## config.mk

```make
export PLATFORM = asap7
export DESIGN_NAME = seq_calculator
export DESIGN_NICKNAME = d
export VERILOG_FILES = /design/src/rtl/calc_pkg.sv /design/src/rtl/calc_divider.sv /design/src/rtl/seq_calculator.sv
export SDC_FILE = /design/constraint.sdc
export NUM_CORES = 1
export LEC_CHECK = 0
export BUFFER_PORTS_ARGS = -buffer_cell BUFx2_ASAP7_75t_R
export CORE_ASPECT_RATIO = 0.7
export CORE_UTILIZATION = 45
export CORNER = BC
export DETAILED_ROUTE_END_ITERATION = 7
export SYNTH_ARGS = -nofsm -noshare
export SYNTH_HDL_FRONTEND = slang
export SYNTH_SLANG_ARGS = --single-unit
```

## constraint.sdc

```tcl
# times in ps, capacitances in fF
create_clock -name i_clk -period 270 [get_ports i_clk]
set_input_delay 40.5 -clock i_clk [delete_from_list [all_inputs] [get_ports i_clk]]
set_output_delay 40.5 -clock i_clk [all_outputs]
set_load 1 [all_outputs]
```

## src/rtl/calc_pkg.sv

```systemverilog
// calc_pkg: shared definitions for the sequential calculator.
//   op_e    : operator encodings carried on i_selOperator.
//   state_e : control FSM states.
package calc_pkg;

  typedef enum logic [1:0] {
    OP_ADD = 2'b00,
    OP_SUB = 2'b01,
    OP_MUL = 2'b10,
    OP_DIV = 2'b11
  } op_e;

  typedef enum logic [1:0] {
    IDLE = 2'b00,
    CALC = 2'b01,
    DONE = 2'b10
  } state_e;

endpackage

```

## src/rtl/calc_divider.sv

```systemverilog
// calc_divider: restoring-division datapath, one quotient bit per step.
//   clk, srst : clock and synchronous active-high reset
//   load      : capture dividend/divisor and clear the partial remainder
//   step      : perform one restoring iteration
//   dividend, divisor : WIDTH-bit unsigned operands (divisor must be nonzero)
//   quotient, remainder : values produced by the step taken this cycle, so
//     the caller can register the final answer on the same edge as the last
//     iteration.
module calc_divider
  import calc_pkg::*;
#(
  parameter int WIDTH = 4
) (
  input  logic             clk,
  input  logic             srst,
  input  logic             load,
  input  logic             step,
  input  logic [WIDTH-1:0] dividend,
  input  logic [WIDTH-1:0] divisor,
  output logic [WIDTH-1:0] quotient,
  output logic [WIDTH-1:0] remainder
);

  // quo_q starts as the dividend and is shifted out MSB-first while the
  // quotient bits are shifted in from the LSB side.
  logic [WIDTH-1:0] quo_q, quo_d;
  logic [WIDTH-1:0] rem_q, rem_d;
  logic [WIDTH-1:0] dvs_q;
  logic [WIDTH:0]   shifted;
  logic [WIDTH:0]   trial;

  always_comb begin
    shifted = {rem_q, quo_q[WIDTH-1]};
    trial   = shifted - {1'b0, dvs_q};
    // A set MSB means the subtraction went negative: restore.
    if (trial[WIDTH]) begin
      rem_d = shifted[WIDTH-1:0];
      quo_d = {quo_q[WIDTH-2:0], 1'b0};
    end else begin
      rem_d = trial[WIDTH-1:0];
      quo_d = {quo_q[WIDTH-2:0], 1'b1};
    end
  end

  always_ff @(posedge clk) begin
    if (srst) begin
      quo_q <= '0;
      rem_q <= '0;
      dvs_q <= '0;
    end else if (load) begin
      quo_q <= dividend;
      rem_q <= '0;
      dvs_q <= divisor;
    end else if (step) begin
      quo_q <= quo_d;
      rem_q <= rem_d;
    end
  end

  assign quotient  = quo_d;
  assign remainder = rem_d;

endmodule

```

## src/rtl/seq_calculator.sv

```systemverilog
// seq_calculator: multi-cycle unsigned add/sub/mul/div unit.
//   i_clk, i_reset   : clock, synchronous active-high reset
//   i_start          : request; accepted only in IDLE
//   i_a, i_b         : WIDTH-bit unsigned operands
//   i_selOperator    : 00 add, 01 sub, 10 mul, 11 div
//   o_busy           : high in CALC and DONE
//   o_done           : one-cycle pulse while in DONE
//   o_result         : 2*WIDTH-bit result
//   o_remainder      : division remainder (0 for other ops)
//   o_carry          : add carry-out / sub borrow
//   o_divByZero      : last operation was a divide by zero
// Add/sub/div-by-zero complete straight into DONE; mul (shift-add) and
// div (restoring) take WIDTH iterations in CALC. Result registers only
// change on entry to DONE.
module seq_calculator
  import calc_pkg::*;
#(
  parameter int WIDTH = 4
) (
  input  logic               i_clk,
  input  logic               i_reset,
  input  logic               i_start,
  input  logic [WIDTH-1:0]   i_a,
  input  logic [WIDTH-1:0]   i_b,
  input  logic [1:0]         i_selOperator,
  output logic               o_busy,
  output logic               o_done,
  output logic [2*WIDTH-1:0] o_result,
  output logic [WIDTH-1:0]   o_remainder,
  output logic               o_carry,
  output logic               o_divByZero
);

  localparam int CW = $clog2(WIDTH + 1);
  localparam logic [CW-1:0] LAST_ITER = CW'(WIDTH - 1);

  state_e             state_q, state_d;
  op_e                op_q, op_d;
  logic [CW-1:0]      cnt_q, cnt_d;
  logic [2*WIDTH-1:0] mcand_q, mcand_d;
  logic [WIDTH-1:0]   mplier_q, mplier_d;
  logic [2*WIDTH-1:0] prod_q, prod_d;
  logic [2*WIDTH-1:0] result_q, result_d;
  logic [WIDTH-1:0]   rem_q, rem_d;
  logic               carry_q, carry_d;
  logic               dbz_q, dbz_d;

  logic [WIDTH:0]     sum;
  logic [2*WIDTH-1:0] prod_step;
  logic               div_load;
  logic               div_step;
  logic [WIDTH-1:0]   div_quotient;
  logic [WIDTH-1:0]   div_remainder;

  assign sum       = {1'b0, i_a} + {1'b0, i_b};
  assign prod_step = mplier_q[0] ? (prod_q + mcand_q) : prod_q;

  assign div_load = (state_q == IDLE) && i_start && (op_e'(i_selOperator) == OP_DIV) && (i_b != '0);
  assign div_step = (state_q == CALC) && (op_q == OP_DIV);

  calc_divider #(.WIDTH(WIDTH)) u_divider (
    .clk       (i_clk),
    .srst      (i_reset),
    .load      (div_load),
    .step      (div_step),
    .dividend  (i_a),
    .divisor   (i_b),
    .quotient  (div_quotient),
    .remainder (div_remainder)
  );

  always_comb begin
    state_d  = state_q;
    op_d     = op_q;
    cnt_d    = cnt_q;
    mcand_d  = mcand_q;
    mplier_d = mplier_q;
    prod_d   = prod_q;
    result_d = result_q;
    rem_d    = rem_q;
    carry_d  = carry_q;
    dbz_d    = dbz_q;

    case (state_q)
      IDLE: begin
        if (i_start) begin
          op_d  = op_e'(i_selOperator);
          cnt_d = '0;
          case (op_e'(i_selOperator))
            OP_ADD: begin
              result_d = {{(WIDTH-1){1'b0}}, sum};
              rem_d    = '0;
              carry_d  = sum[WIDTH];
              dbz_d    = 1'b0;
              state_d  = DONE;
            end
            OP_SUB: begin
              result_d = {{WIDTH{1'b0}}, i_a - i_b};
              rem_d    = '0;
              carry_d  = (i_a < i_b);
              dbz_d    = 1'b0;
              state_d  = DONE;
            end
            OP_MUL: begin
              mcand_d  = {{WIDTH{1'b0}}, i_a};
              mplier_d = i_b;
              prod_d   = '0;
              state_d  = CALC;
            end
            default: begin
              if (i_b == '0) begin
                result_d = '0;
                rem_d    = '0;
                carry_d  = 1'b0;
                dbz_d    = 1'b1;
                state_d  = DONE;
              end else begin
                state_d  = CALC;
              end
            end
          endcase
        end
      end

      CALC: begin
        cnt_d = cnt_q + CW'(1);
        if (op_q == OP_MUL) begin
          prod_d   = prod_step;
          mcand_d  = mcand_q << 1;
          mplier_d = mplier_q >> 1;
        end
        // The WIDTH-th iteration happens on this edge; capture its outcome
        // directly rather than waiting a cycle for the datapath registers.
        if (cnt_q == LAST_ITER) begin
          state_d = DONE;
          cnt_d   = '0;
          carry_d = 1'b0;
          dbz_d   = 1'b0;
          if (op_q == OP_MUL) begin
            result_d = prod_step;
            rem_d    = '0;
          end else begin
            result_d = {{WIDTH{1'b0}}, div_quotient};
            rem_d    = div_remainder;
          end
        end
      end

      DONE: begin
        state_d = IDLE;
      end

      default: begin
        state_d = IDLE;
      end
    endcase
  end

  always_ff @(posedge i_clk) begin
    if (i_reset) begin
      state_q  <= IDLE;
      op_q     <= OP_ADD;
      cnt_q    <= '0;
      mcand_q  <= '0;
      mplier_q <= '0;
      prod_q   <= '0;
      result_q <= '0;
      rem_q    <= '0;
      carry_q  <= 1'b0;
      dbz_q    <= 1'b0;
    end else begin
      state_q  <= state_d;
      op_q     <= op_d;
      cnt_q    <= cnt_d;
      mcand_q  <= mcand_d;
      mplier_q <= mplier_d;
      prod_q   <= prod_d;
      result_q <= result_d;
      rem_q    <= rem_d;
      carry_q  <= carry_d;
      dbz_q    <= dbz_d;
    end
  end

  assign o_busy      = (state_q != IDLE);
  assign o_done      = (state_q == DONE);
  assign o_result    = result_q;
  assign o_remainder = rem_q;
  assign o_carry     = carry_q;
  assign o_divByZero = dbz_q;

endmodule
```

After elaboration in Yosys (flattened, before gate mapping)
Cells that the tools add are included.
{ "totals": {"ff_bits": 53, "out_inout_bits": 16} }
{ "classes": {"add_sub_neg": 5, "order_cmp": 1, "n_eq_ne": 15, "mux": 46, "n_reduce_logical": 19} }
{ "op_table": {"columns": ["op", "count"], "rows": [
  ["2-to-1 mux 8 bit", 11],
  ["one-hot mux 8 bit (2 select lines)", 3],
  ["2-to-1 mux 4 bit", 10],
  ["one-hot mux 4 bit (2 select lines)", 3],
  ["one-hot mux 8 bit (3 select lines)", 1],
  ["equality test 2 bit, second input constant", 5],
  ["AND reduction 5 bit", 2],
  ["adder 8 bit", 1],
  ["one-hot mux 2 bit (2 select lines)", 2],
  ["2-to-1 mux 1 bit", 6],
  ["2-to-1 mux 2 bit", 3],
  ["2-to-1 mux 3 bit", 2],
  ["inequality test 2 x 1 -> 1 bit, second input constant", 3],
  ["one-hot mux 1 bit (2 select lines)", 3],
  ["one-hot mux 3 bit (2 select lines)", 1],
  ["AND reduction 2 bit", 3],
  ["nonzero test 2 bit", 3],
  ["adder 4 x 4 -> 5 bit", 1],
  ["subtractor 5 x 4 -> 5 bit", 1],
  ["equality test 2 x 1 -> 1 bit, second input constant", 2],
  ["logical AND 1 bit", 4],
  ["zero test 2 bit", 2],
  ["zero test 4 bit", 1],
  ["< comparator 4 bit", 1],
  ["other kinds (10)", 12]
]} }

Longest topological paths before layout
Gate-level depths: netlist of run 1.
{ "depth": {"word_depth": 5, "depth_mapped": 11} }

Cells and area by module
Synthesis of run 1 repeated with hierarchy kept, for this count alone.
{ "hier_totals": {"cells_unflattened": 411, "area_unflattened_um2": 51.351} }
{ "by_module_without_submodules": {"columns": ["mod", "instances", "cells_per_inst", "area_per_inst_um2", "seq_area_each_um2"], "rows": [
  ["seq_calculator", 1, 313, 39.235, 11.956],
  ["calc_divider", 1, 98, 12.116, 3.499]
]} }

Worst setup path after synthesis of run 1
No wires, ideal clock.
{ "synth_timing": {"path_kind": "reg2reg", "startpoint": "register u_divider.dvs_q[0]", "endpoint": "register result_q[0], in the netlist o_result[0]", "setup_ps": 10.1, "arrival_time_ps": 229.3, "setup_slack_ps": 30.6, "path_stages_with_launch": 11, "n_path_buf": 0, "cell_sequence": "DFFHQNx1 -> INVx1 -> AND2x2 -> FAx1 -> INVx1 -> FAx1 -> MAJx2 -> XOR2x2 -> OAI21x1 -> AO221x1 -> OA211x2"} }
{ "synth_between": {"elab_chain_len": 5} }
{ "synth_lines": {"columns": ["item", "line_no", "rtl"], "rows": [
  ["start, declared", "calc_divider.sv:28", "logic [WIDTH-1:0] dvs_q;"],
  ["start signal, assigned", "calc_divider.sv:53", "dvs_q <= divisor;"],
  ["subtractor 5 x 4 -> 5 bit", "calc_divider.sv:34", "trial = shifted - {1'b0, dvs_q};"],
  ["2-to-1 mux 1 bit", "calc_divider.sv:36", "if (trial[WIDTH]) begin"],
  ["2-to-1 mux 8 bit", "seq_calculator.sv:139", "if (op_q == OP_MUL) begin"],
  ["2-to-1 mux 8 bit", "seq_calculator.sv:134", "if (cnt_q == LAST_ITER) begin"],
  ["one-hot mux 8 bit (2 select lines)", "seq_calculator.sv:84", "case (state_q)"],
  ["end signal, assigned", "seq_calculator.sv:178", "result_q <= result_d;"],
  ["end, declared", "seq_calculator.sv:43", "logic [2*WIDTH-1:0] result_q, result_d;"]
]} }
Every way passes these cells. The select of a mux whose other input is x is not followed.
A chain may end at the register's enable or synchronous reset.

Worst setup path in the final report of run 1
{ "layout_timing": {"startpoint": "register u_divider.dvs_q[0]", "endpoint": "register rem_q[0], in the netlist o_remainder[0]"} }
{ "layout_between": {"elab_chain_len": 5} }
{ "layout_lines": {"columns": ["item", "line_no", "rtl"], "rows": [
  ["subtractor 5 x 4 -> 5 bit", "calc_divider.sv:34", null],
  ["2-to-1 mux 4 bit", "calc_divider.sv:36", null],
  ["2-to-1 mux 4 bit", "seq_calculator.sv:139", null],
  ["2-to-1 mux 4 bit", "seq_calculator.sv:134", null],
  ["one-hot mux 4 bit (2 select lines)", "seq_calculator.sv:84", null],
  ["end signal, assigned", "seq_calculator.sv:179", "rem_q <= rem_d;"],
  ["end, declared", "seq_calculator.sv:44", "logic [WIDTH-1:0] rem_q, rem_d;"]
]} }
Every way passes these cells. The select of a mux whose other input is x is not followed.

==> metrics.md, run 1 <==
| Metric | Value |
|---|---|
| Worst Clk Skew | `3.04 ps` |
| GRT Total Usage | `8.12%` |
| I/O Buffers | `28` |
| Total length of routed wires | `1.00 mm` |
| Fraction of registers with async set/reset | `0%` |
| DP HPWL | `746 µm` |
| Synthesized cell area | `48.3 µm²` |
| Internal | `440 µW` |
| Critical path data required time | `310 ps` |
| I/O pin total | `29` |
| Worst Max-Slew Pin Slew | `82.9 ps` |
| Critical path arrival | `288 ps` |
| Worst Setup Path Type | `reg -> reg` |
| Slew Limit Headroom | `74.1%` |
| Resized cells post-CTS | `0` |
| CTS root buf | `BUFx4` |
| Initial DRC Count | `104` |
| Area grow syn2layout | `7.66%` |
| Via/cell ratio | `7.41` |
| Predominant post-synthesis flop cell | `DFFHQNx1` |
| NetSw | `190 µW` |
| Worst setup SP type | `flip-flop` |
| Setup TNS | `0 ps` |
| Sw Ratio | `30.1%` |
| Layout cell share with drive strength beyond 1 | `40.0%` |
| CTS tree | `done` |
| Max rail drop VDD | `3.69 mV` |
| Lkg Pwr | `33.4 nW` |
| Slowest stage delay, CP | `46 ps` |
| Clk slew on worst S/H paths | `22 ps` |
| First-pass GRT wire length | `1.58 mm` |
| Num rows | `31` |
| Layout Cells excl Fill | `469` |
| Syn. warnings | `1` |
| Register bit total from synthesis | `53` |
| Sequential share of power | `51.1%` |
| Final period util | `92.2%` |
| DRC errors left | `0` |
| GPL Wtd Cong | `0.559` |
| Count of cell types in the netlist | `36` |
| Pwr per Cell Area | `12100 nW/µm²` |
| CP endpoint kind | `flip-flop` |
| Skew-Pair Late Insertion Delay | `45 ps` |
| Clock Sink Count | `53` |
| Pins over their slew limit | `0` |
| Vias in the first global route | `3110` |
| Antenna fix cells | `0` |
| Largest net degree at the start of global routing | `24` |
| Die ar. | `153 µm²` |
| Placed Instances | `461` |
| CTS Hold Buffers Added | `0` |
| Die W | `14.4 µm` |
| Final Hold Fails | `0` |
| WL/cell | `2.14 µm` |
| RSZ-0062 raised after global routing | `false` |
| Critical Path Fanout Max | `10` |
| Crit-path cells | `INVx1, AND2x2, FAx1, INVx1, FAx1, MAJx2, XOR2x2, OR3x1, AO32x1, AND2x2` |
| Mapped Cells | `384` |
| Sequential fraction of the synthesis area | `32.0%` |
| Clock Tree Buf Depth | `2` |
| Die height | `10.7 µm` |
| Max Freq | `4.02 GHz` |
| CTS H-Tree Depth | `2` |
| Post-CTS setup buffer count | `0` |
| Final ANT Viol Nets | `0` |
| Finish-stage setup viols | `0` |
| DRT Pass-1 Iters | `3` |
| Clock share of power | `25.0%` |
| Post-layout util | `50.5%` |
| Nets@finish | `427` |
| Syn nets | `405` |
| Fin crit period | `249 ps` |
| Starting Density | `46.9%` |
| Worst hold path class | `in -> reg` |
| Cts bufs inserted | `5` |
| Via count | `3476` |
| Critical-path top delay cell | `DFFHQNx1` |
| Worst R2R Setup Slack | `21 ps` |
| Syn Area/Cell | `0.126 µm²` |
| Max_cap viols | `0` |
| Combinational fraction of design power | `23.9%` |
| Total grt overflow | `0` |
| Core area | `103 µm²` |
| Run status | `finished clean` |
-- through the flow --
stage | cell area [µm²] | worst slack (ps) | hold slack [ps] | power [mW]
finish | 52.0 | 21.2 | 18.9 | 0.631
global route | 52.0 | 11.6 | 17.4 | 0.649
floorplan | 48.3 | 30.6 | 38.2 | 0.458
global placement | 51.3 | 8.30 | 39.3 | 0.484
CTS | 52.0 | 21.6 | 17.9 | 0.633
detailed placement | 51.3 | 6.36 | 39.8 | 0.484
-- state kept, by name, indices dropped and copies added, names as in the netlist --
register,flops
op_q,2
prod_q,8
o_result,8
u_divider.rem_q,4
u_divider.dvs_q,4
state_q,2
o_remainder,4
cnt_q,3
mcand_q,8
u_divider.quo_q,4
o_carry,1
mplier_q,4
o_divByZero,1
-- cell usage after synthesis (2+ instances only) --
master | n | share of area (%)
AND2x2 | 29 | 5.2
AND3x1 | 13 | 2.4
AND4x1 | 3 | 0.63
AO21x1 | 21 | 3.8
AO221x1 | 4 | 1.2
AO32x1 | 9 | 2.2
AOI211x1 | 7 | 2.5
AOI21x1 | 3 | 0.72
BUFx2 | 15 | 2.3
BUFx3 | 8 | 1.4
DFFHQNx1 | 53 | 32
FAx1 | 8 | 3.4
INVx1 | 50 | 4.5
MAJx2 | 5 | 1.4
NAND2x1 | 22 | 4.0
NOR2x1 | 17 | 3.1
OA211x2 | 28 | 6.8
OA21x2 | 21 | 4.4
OA22x2 | 8 | 2.4
OAI21x1 | 11 | 2.7
OR2x2 | 6 | 1.1
OR3x1 | 13 | 2.4
OR4x1 | 5 | 1.1
XNOR2x1 | 2 | 0.72
XNOR2x2 | 8 | 2.7
XOR2x2 | 5 | 1.7
-- layout make-up --
class / count / area [µm²]
clock inverter: 1 / 0.0729
sequential: 53 / 15.5
fill: 542 / 51.0
clock buffer: 7 / 0.700
timing repair buffer: 39 / 3.06
tap: 62 / 1.81
inverter: 50 / 2.19
multi-input combinational: 257 / 28.8
-- critical path: cells and delay by family (launching register included) --
family / cells / cell delay [ps]
compound gates: 1 / 18
xor+xnor: 1 / 37
fa+ha+maj: 3 / 64
buf+inv: 2 / 24
flops: 1 / 46
simple gates: 3 / 52
-- power groups by stage --
stage          registers [mW]  clock network (mW)  logic (mW)
6_report                0.322               0.158       0.151
5_1_grt                 0.323               0.168       0.157
4_1_cts                 0.322               0.160       0.151
3_3_place_gp            0.334                   0       0.150
2_1_floorplan           0.330                   0       0.128
3_5_place_dp            0.334                   0       0.150
-- cells by family (layout without fill, tap and decap cells) --
| kind of cell | after synthesis | in the layout | share of synthesized area [%] |
|---|---|---|---|
| AO/OA/AOI/OAI | 118 | 118 | 29.2 |
| AND/OR/NAND/NOR | 111 | 111 | 20.5 |
| buffers and inverters | 74 | 97 | 8.54 |
| flip-flops | 53 | 53 | 32.0 |
| XOR/XNOR | 15 | 15 | 5.04 |
| adder cells (fa/ha/maj) | 13 | 13 | 4.74 |
-- path summary, 6_finish.rpt --
kind,start,endpoint,cells past startpoint
worst max-delay path,u_divider.dvs_q[0],o_remainder[0],10
worst min-delay path,i_b[0],u_divider.dvs_q[0],2
worst max register to register,u_divider.dvs_q[0],o_remainder[0],10
worst min register to register,mplier_q[2],mplier_q[2],1
-- layout by cell type (no fill, tap or decap), drive strengths merged, types with 3 or more instances in the layout --
| cell type | Yosys | final |
|---|---|---|
| DFFHQN | 53 | 53 |
| INV | 50 | 51 |
| BUF | 24 | 46 |
| AND2 | 29 | 29 |
| OA211 | 28 | 28 |
| NAND2 | 22 | 22 |
| AO21 | 21 | 21 |
| OA21 | 21 | 21 |
| NOR2 | 17 | 17 |
| OR3 | 13 | 13 |
| AND3 | 13 | 13 |
| OAI21 | 11 | 11 |
| XNOR2 | 10 | 10 |
| AO32 | 9 | 9 |
| OA22 | 8 | 8 |
| FA | 8 | 8 |
| AOI211 | 7 | 7 |
| OR2 | 6 | 6 |
| OR4 | 6 | 6 |
| MAJ | 5 | 5 |
| XOR2 | 5 | 5 |
| AO221 | 4 | 4 |
| AOI21 | 3 | 3 |
| AND4 | 3 | 3 |
-- per-layer routing --
layer  global-route usage (%)  share of wire (%)  wire length [µm]
M6                          0                  0                 0
M2                       22.1                 48               481
M4                       2.35                8.8                88
M5                       1.50                1.6                16
M7                          0                  0                 0
M3                       13.7                 42               418
Note: power is estimated with default switching activity, not from simulation.
==> run 2, diff against run 1 <==
--- a/config.mk
+++ b/config.mk
@@ -10,6 +10,7 @@
 export CORE_UTILIZATION = 45
 export CORNER = BC
 export DETAILED_ROUTE_END_ITERATION = 7
+export MAX_ROUTING_LAYER = M5
 export SYNTH_ARGS = -nofsm -noshare
 export SYNTH_HDL_FRONTEND = slang
 export SYNTH_SLANG_ARGS = --single-unit
==> metrics.md, run 2 (synthesized netlist as in run 1, its figures left out) <==
| Metric | Value |
|---|---|
| Antenna fix cells | `0 (unchanged)` |
| Worst R2R Setup Slack | `21 ps (about the same)` |
| Post-CTS setup buffer count | `0 (unchanged)` |
| R2R Path End | `o_remainder[0] (unchanged)` |
| Pins over their slew limit | `0 (unchanged)` |
| Max rail drop VDD | `3.18 mV (was 3.69 mV)` |
| Slew Limit Headroom | `74.2% (was 74.1%)` |
| Pwr per Cell Area | `12600 nW/µm² (was 12100 nW/µm²)` |
| Hold-critical path depth | `2 (unchanged)` |
| Total grt overflow | `0 (unchanged)` |
| Clk slew on worst S/H paths | `24 ps (was 22 ps)` |
| CTS root buf | `BUFx4 (unchanged)` |
| Die height | `10.7 µm (unchanged)` |
| GRT Total Usage | `10.7% (was 8.12%)` |
| Clock Tree Buf Depth | `2 (unchanged)` |
| GPL Wtd Cong | `0.633 (was 0.559)` |
| M4 routed WL | `82 µm (was 88 µm)` |
| Cts bufs inserted | `5 (unchanged)` |
| WL/cell | `2.16 µm (was 2.14 µm)` |
| Setup WS post-layout | `20.6 ps (was 21.2 ps)` |
| Pre-CTS WS | `6.33 ps (was 6.36 ps)` |
| Vias in the first global route | `3089 (was 3110)` |
| Final Hold Fails | `0 (unchanged)` |
| Setup TNS | `0 ps (unchanged)` |
| CP endpoint kind | `flip-flop (unchanged)` |
| First-pass GRT wire length | `1.60 mm (was 1.58 mm)` |
| DRT Pass-1 Iters | `4 (was 3)` |
| I/O pin total | `29 (unchanged)` |
| Clock Sink Count | `53 (unchanged)` |
| Largest net degree at the start of global routing | `24 (unchanged)` |
| Layout cell share with drive strength beyond 1 | `40.0% (unchanged)` |
| Nets@finish | `427 (unchanged)` |
| DP HPWL | `749 µm (was 746 µm)` |
| DR WL M3 | `415 µm (was 418 µm)` |
| Resized cells post-CTS | `0 (unchanged)` |
| Critical path arrival | `290 ps (was 288 ps)` |
| CTS H-Tree Depth | `2 (unchanged)` |
| Critical path data required time | `311 ps (was 310 ps)` |
| Hold-critical path endpoint | `u_divider.dvs_q[0] (unchanged)` |
| Initial DRC Count | `127 (was 104)` |
| Worst setup SP type | `flip-flop (unchanged)` |
| I/O Buffers | `28 (unchanged)` |
| Fill count | `556 (was 542)` |
| Final period util | `92.4% (was 92.2%)` |
| CTS Hold Buffers Added | `0 (unchanged)` |
| Worst Setup Path Type | `reg -> reg (unchanged)` |
| Hold_sp | `i_b[0] (unchanged)` |
| Via count | `3494 (was 3476)` |
| RSZ-0062 raised after global routing | `false (unchanged)` |
| CTS tree | `done (unchanged)` |
| Worst Clk Skew | `3.25 ps (was 3.04 ps)` |
| Commonest cells after routing, fill and taps aside | `53 x DFFHQNx1, 50 x INVx1, 29 x AND2x2 (was 53 x DFFHQNx1, 50 x INVx1, 29 x AND2x2, 29 x BUFx2, 28 x OA211x2)` |
| DRC errors left | `0 (unchanged)` |
| Area grow syn2layout | `8.05% (was 7.66%)` |
| Die W | `14.4 µm (unchanged)` |
| Lkg Pwr | `33.6 nW (was 33.4 nW)` |
| Final ANT Viol Nets | `0 (unchanged)` |
| Total length of routed wires | `1.01 mm (was 1.00 mm)` |
| Worst Max-Slew Pin Slew | `82.6 ps (was 82.9 ps)` |
| Critical Path Fanout Max | `10 (unchanged)` |
| M2 wire length | `497 µm (was 481 µm)` |
| Die ar. | `153 µm² (unchanged)` |
| Worst hold path class | `in -> reg (unchanged)` |
| Fin crit period | `249 ps (about the same)` |
| Via/cell ratio | `7.45 (was 7.41)` |
| Leading cell type in the layout, fill and taps excluded | `DFFHQNx1 (unchanged)` |
| Finish-stage setup viols | `0 (unchanged)` |
| Skew-Pair Late Insertion Delay | `46 ps (was 45 ps)` |
| Num rows | `31 (unchanged)` |
| Worst r2r src | `u_divider.dvs_q[0] (unchanged)` |
| Starting Density | `46.9% (unchanged)` |
| Max_cap viols | `0 (unchanged)` |
| Max Freq | `4.01 GHz (was 4.02 GHz)` |
| Core area | `103 µm² (unchanged)` |
| R2R depth | `10 (unchanged)` |
| Run status | `finished clean (unchanged)` |
run 2: cell types whose count changed in the layout (fill, tap and decap cells not counted):
| cell | before | now |
|---|---|---|
| BUFx12 | 0 | 1 |
| BUFx2 | 29 | 28 |
| INVx3 | 1 | 0 |
| INVx5 | 0 | 1 |
run 2: worst max path at each step:
stage                            start             end  slack (ps)
finish              u_divider.dvs_q[0]  o_remainder[0]          21
global route        u_divider.dvs_q[0]  o_remainder[0]          11
CTS                 u_divider.dvs_q[0]  o_remainder[0]          23
detailed placement              i_a[0]     o_result[3]           6
global placement                i_a[0]     o_result[3]           8
floorplan           u_divider.dvs_q[0]     o_result[0]          31
run 2: area by class of cell:
| cell class | count | area [µm²] | area share [%] |
|---|---|---|---|
| clock inverters | 1 | 0.102 | 0.195 |
| inverters | 50 | 2.19 | 4.19 |
| clock buffers | 7 | 0.860 | 1.65 |
| multi-input cells | 257 | 28.8 | 55.1 |
| flip-flops and latches | 53 | 15.5 | 29.6 |
| repair buffers | 39 | 3.06 | 5.86 |
| well taps | 62 | 1.81 | 3.46 |
run 2: routing by layer:
| metal | global-route usage [%] | part of all wire [%] | up-vias |
|---|---|---|---|
| M6 | - | 0 | 0 |
| M4 | 2.07 | 8.1 | 19 |
| M3 | 13.6 | 41 | 171 |
| M7 | - | 0 | - |
| M2 | 22.8 | 49 | 1948 |
| M1 | - | - | 1356 |
| M5 | 1.67 | 1.5 | 0 |
run 2: report_power, final:
| part | switching, mW | internal (mW) | leakage (nW) |
|---|---|---|---|
| logic | 0.0818 | 0.0688 | 24.1 |
| clock network | 0.103 | 0.0819 | 0.777 |
| registers | 0.0109 | 0.311 | 8.69 |
| total | 0.196 | 0.462 | 33.6 |
run 2: per-stage QoR:
stage / instances / utilization (%) / instance area (µm²) / hold WS, ps / total power [mW]
global route: 469 / 50.7 / 52.2 / 15.9 / 0.677
global placement: 461 / 49.7 / 51.3 / 39.3 / 0.484
CTS: 469 / 50.7 / 52.2 / 17.3 / 0.660
detailed placement: 461 / 49.7 / 51.3 / 39.8 / 0.484
finish: 469 / 50.7 / 52.2 / 17.6 / 0.658
floorplan: 384 / - / 48.3 / 38.2 / 0.458
run 2: worst max-delay path: stages (launching register included):
cell	delay [ps]
DFFHQNx1	47
INVx1	11
AND2x2	19
FAx1	16
INVx1	13
FAx1	25
MAJx2	23
XOR2x2	37
OR3x1	19
AO32x1	18
AND2x2	15
==> run 3, diff against run 2 <==
--- a/config.mk
+++ b/config.mk
@@ -11,6 +11,7 @@
 export CORNER = BC
 export DETAILED_ROUTE_END_ITERATION = 7
 export MAX_ROUTING_LAYER = M5
+export PLACE_DENSITY = 0.67
 export SYNTH_ARGS = -nofsm -noshare
 export SYNTH_HDL_FRONTEND = slang
 export SYNTH_SLANG_ARGS = --single-unit
==> constraint.sdc (replaced) <==
# times in ps, capacitances in fF
create_clock -name i_clk -period 205 [get_ports i_clk]
set_input_delay 30.75 -clock i_clk [delete_from_list [all_inputs] [get_ports i_clk]]
set_output_delay 30.75 -clock i_clk [all_outputs]
set_load 1 [all_outputs]
==> metrics.md, run 3 (synthesized netlist as in run 1, its figures left out) <==
| Metric | Value |
|---|---|
| Placed inst area | `56.3 µm² (was 51.3 µm²)` |
| Final period util | `112% (was 92.4%)` |
| CTS H-Tree Depth | `2 (unchanged)` |
| WL/cell | `1.97 µm (was 2.16 µm)` |
| Pins over their slew limit | `0 (unchanged)` |
| Worst R2R Setup Slack | `-26 ps (was 21 ps)` |
| Finish-stage setup viols | `17 (was 0)` |
| Fin area | `58.2 µm² (was 52.2 µm²)` |
| Clock Tree Buf Depth | `2 (unchanged)` |
| Cts bufs inserted | `5 (unchanged)` |
| Setup WS post-layout | `-25.6 ps (was 20.6 ps)` |
| RSZ-0062 raised after global routing | `true (was false)` |
| Via count | `3769 (was 3494)` |
| Hold-critical path depth | `2 (unchanged)` |
| Num rows | `31 (unchanged)` |
| Worst setup SP type | `flip-flop (unchanged)` |
| Pwr per Cell Area | `16000 nW/µm² (was 12600 nW/µm²)` |
| I/O pin total | `29 (unchanged)` |
| Crit-path cells | `INVx1, AND2x2, FAx1, INVx1, FAx1, MAJx2, XOR2x2, OAI21x1, AO221x1, OA211x2 (was INVx1, AND2x2, FAx1, INVx1, FAx1, MAJx2, XOR2x2, OR3x1, AO32x1, AND2x2)` |
| Die height | `10.7 µm (unchanged)` |
| Layout cell share with drive strength beyond 1 | `49.0% (was 40.0%)` |
| Clk slew on worst S/H paths | `23 ps (was 24 ps)` |
| Critical path arrival | `276 ps (was 290 ps)` |
| GPL Wtd Cong | `0.644 (was 0.633)` |
| Commonest cells after routing, fill and taps aside | `72 x BUFx3, 50 x DFFHQNx1, 48 x INVx1 (was 53 x DFFHQNx1, 50 x INVx1, 29 x AND2x2)` |
| GRT Total Usage | `11.1% (was 10.7%)` |
| Run status | `finished, violations left (was finished clean)` |
| Critical path data required time | `250 ps (was 311 ps)` |
| R2R depth | `10 (unchanged)` |
| Largest net degree at the start of global routing | `24 (unchanged)` |
| Final Hold Fails | `0 (unchanged)` |
| Fill count | `570 (was 556)` |
| Area grow syn2layout | `20.5% (was 8.05%)` |
| Total length of routed wires | `1.05 mm (was 1.01 mm)` |
| Worst Setup Path Type | `reg -> reg (unchanged)` |
| DRC errors left | `0 (unchanged)` |
| Clock Sink Count | `53 (unchanged)` |
| Core area | `103 µm² (unchanged)` |
| Slew Limit Headroom | `81.4% (was 74.2%)` |
| Die W | `14.4 µm (unchanged)` |
| Max Freq | `4.34 GHz (was 4.01 GHz)` |
| Placed Instances | `517 (was 461)` |
| CP top delay family | `adder cells (unchanged)` |
| Nets@finish | `491 (was 427)` |
| Max_cap viols | `0 (unchanged)` |
| Worst hold path class | `in -> reg (unchanged)` |
| Starting Density | `46.9% (unchanged)` |
| WP depth | `10 (unchanged)` |
| Initial DRC Count | `139 (was 127)` |
| I/O Buffers | `28 (unchanged)` |
| Worst Max-Slew Pin Slew | `59.4 ps (was 82.6 ps)` |
| Critical-path top delay cell | `DFFHQNx1 (unchanged)` |
| Antenna fix cells | `0 (unchanged)` |
| Max rail drop VDD | `5.59 mV (was 3.18 mV)` |
| Final ANT Viol Nets | `0 (unchanged)` |
| Slowest stage delay, CP | `42 ps (was 47 ps)` |
| Fin crit period | `231 ps (was 249 ps)` |
| Lkg Pwr | `41.6 nW (was 33.6 nW)` |
| Failing checks | `negative setup slack` |
| Leading cell type in the layout, fill and taps excluded | `BUFx3 (was DFFHQNx1)` |
| DRT Pass-1 Iters | `4 (unchanged)` |
| Layout Cells excl Fill | `533 (was 469)` |
| Worst Clk Skew | `3.19 ps (was 3.25 ps)` |
| CP Buf/Inv Count | `2 (unchanged)` |
| Total grt overflow | `0 (unchanged)` |
| Vias in the first global route | `3393 (was 3089)` |
| Via/cell ratio | `7.07 (was 7.45)` |
| DP HPWL | `842 µm (was 749 µm)` |
| CTS root buf | `BUFx4 (unchanged)` |
| CP endpoint kind | `flip-flop (unchanged)` |
| Critical Path Fanout Max | `5 (was 10)` |
| Total power | `933 µW (was 658 µW)` |
| Die ar. | `153 µm² (unchanged)` |
| CTS tree | `done (unchanged)` |
| Skew-Pair Late Insertion Delay | `45 ps (was 46 ps)` |
| Pre-CTS WS | `-45.8 ps (was 6.33 ps)` |
| First-pass GRT wire length | `1.67 mm (was 1.60 mm)` |
-- run 3: changes by cell type in the layout (fill, tap and decap cells not counted), sizes merged --
| cell | change |
|---|---|
| BUF | +63 |
| XOR2 | +1 |
-- run 3: path summary, 6_finish.rpt --
| kind | endpoint | startpoint |
|---|---|---|
| min reg2reg | mplier_q[2] | mplier_q[2] |
| max | o_result[0] | u_divider.dvs_q[0] |
| max reg2reg | o_result[0] | u_divider.dvs_q[0] |
| min | u_divider.dvs_q[2] | i_b[2] |
-- run 3: layout make-up --
type / count / area, µm² / share of cell area (%)
timing repair buffer: 102 / 8.63 / 14.8
clock inverter: 1 / 0.0729 / 0.125
inverter: 50 / 2.22 / 3.81
tap: 62 / 1.81 / 3.11
clock buffer: 7 / 1.06 / 1.83
sequential: 53 / 15.5 / 26.6
multi-input combinational: 258 / 28.9 / 49.7
-- run 3: routing by layer --
| metal | global-route usage (%) | up-vias | routed length (µm) | part of all wire (%) |
|---|---|---|---|---|
| M1 | - | 1485 | - | - |
| M7 | - | - | 0 | 0 |
| M4 | 2.63 | 18 | 118 | 11 |
| M5 | 1.36 | 0 | 14 | 1.3 |
| M3 | 14.6 | 207 | 431 | 41 |
| M6 | - | 0 | 0 | 0 |
| M2 | 23.0 | 2059 | 487 | 46 |
-- run 3: report_power, final --
part | leakage, nW | internal (mW) | switching (mW)
combinational | 31.8 | 0.120 | 0.118
sequential | 8.83 | 0.410 | 0.0121
clock | 0.973 | 0.138 | 0.134
-- run 3: stage by stage --
step                setup TNS [ps]  util [%]  hold WS [ps]
finish                        -290      56.5          8.25
global route                  -404      56.5          6.48
CTS                           -285      56.3          7.40
detailed placement            -524      54.6          39.8
global placement              -481      54.6          39.5
floorplan                     -346         -          38.2
-- run 3: what timing repair did --
action                                 4_1_cts  5_1_grt
resized for setup                            2        0
setup endpoints to repair                   18       18
gates cloned                                 1        0
hold buffers                                 0        0
endpoints found under the hold margin        0        0
pin swaps                                   17       14
setup buffers                                5        2
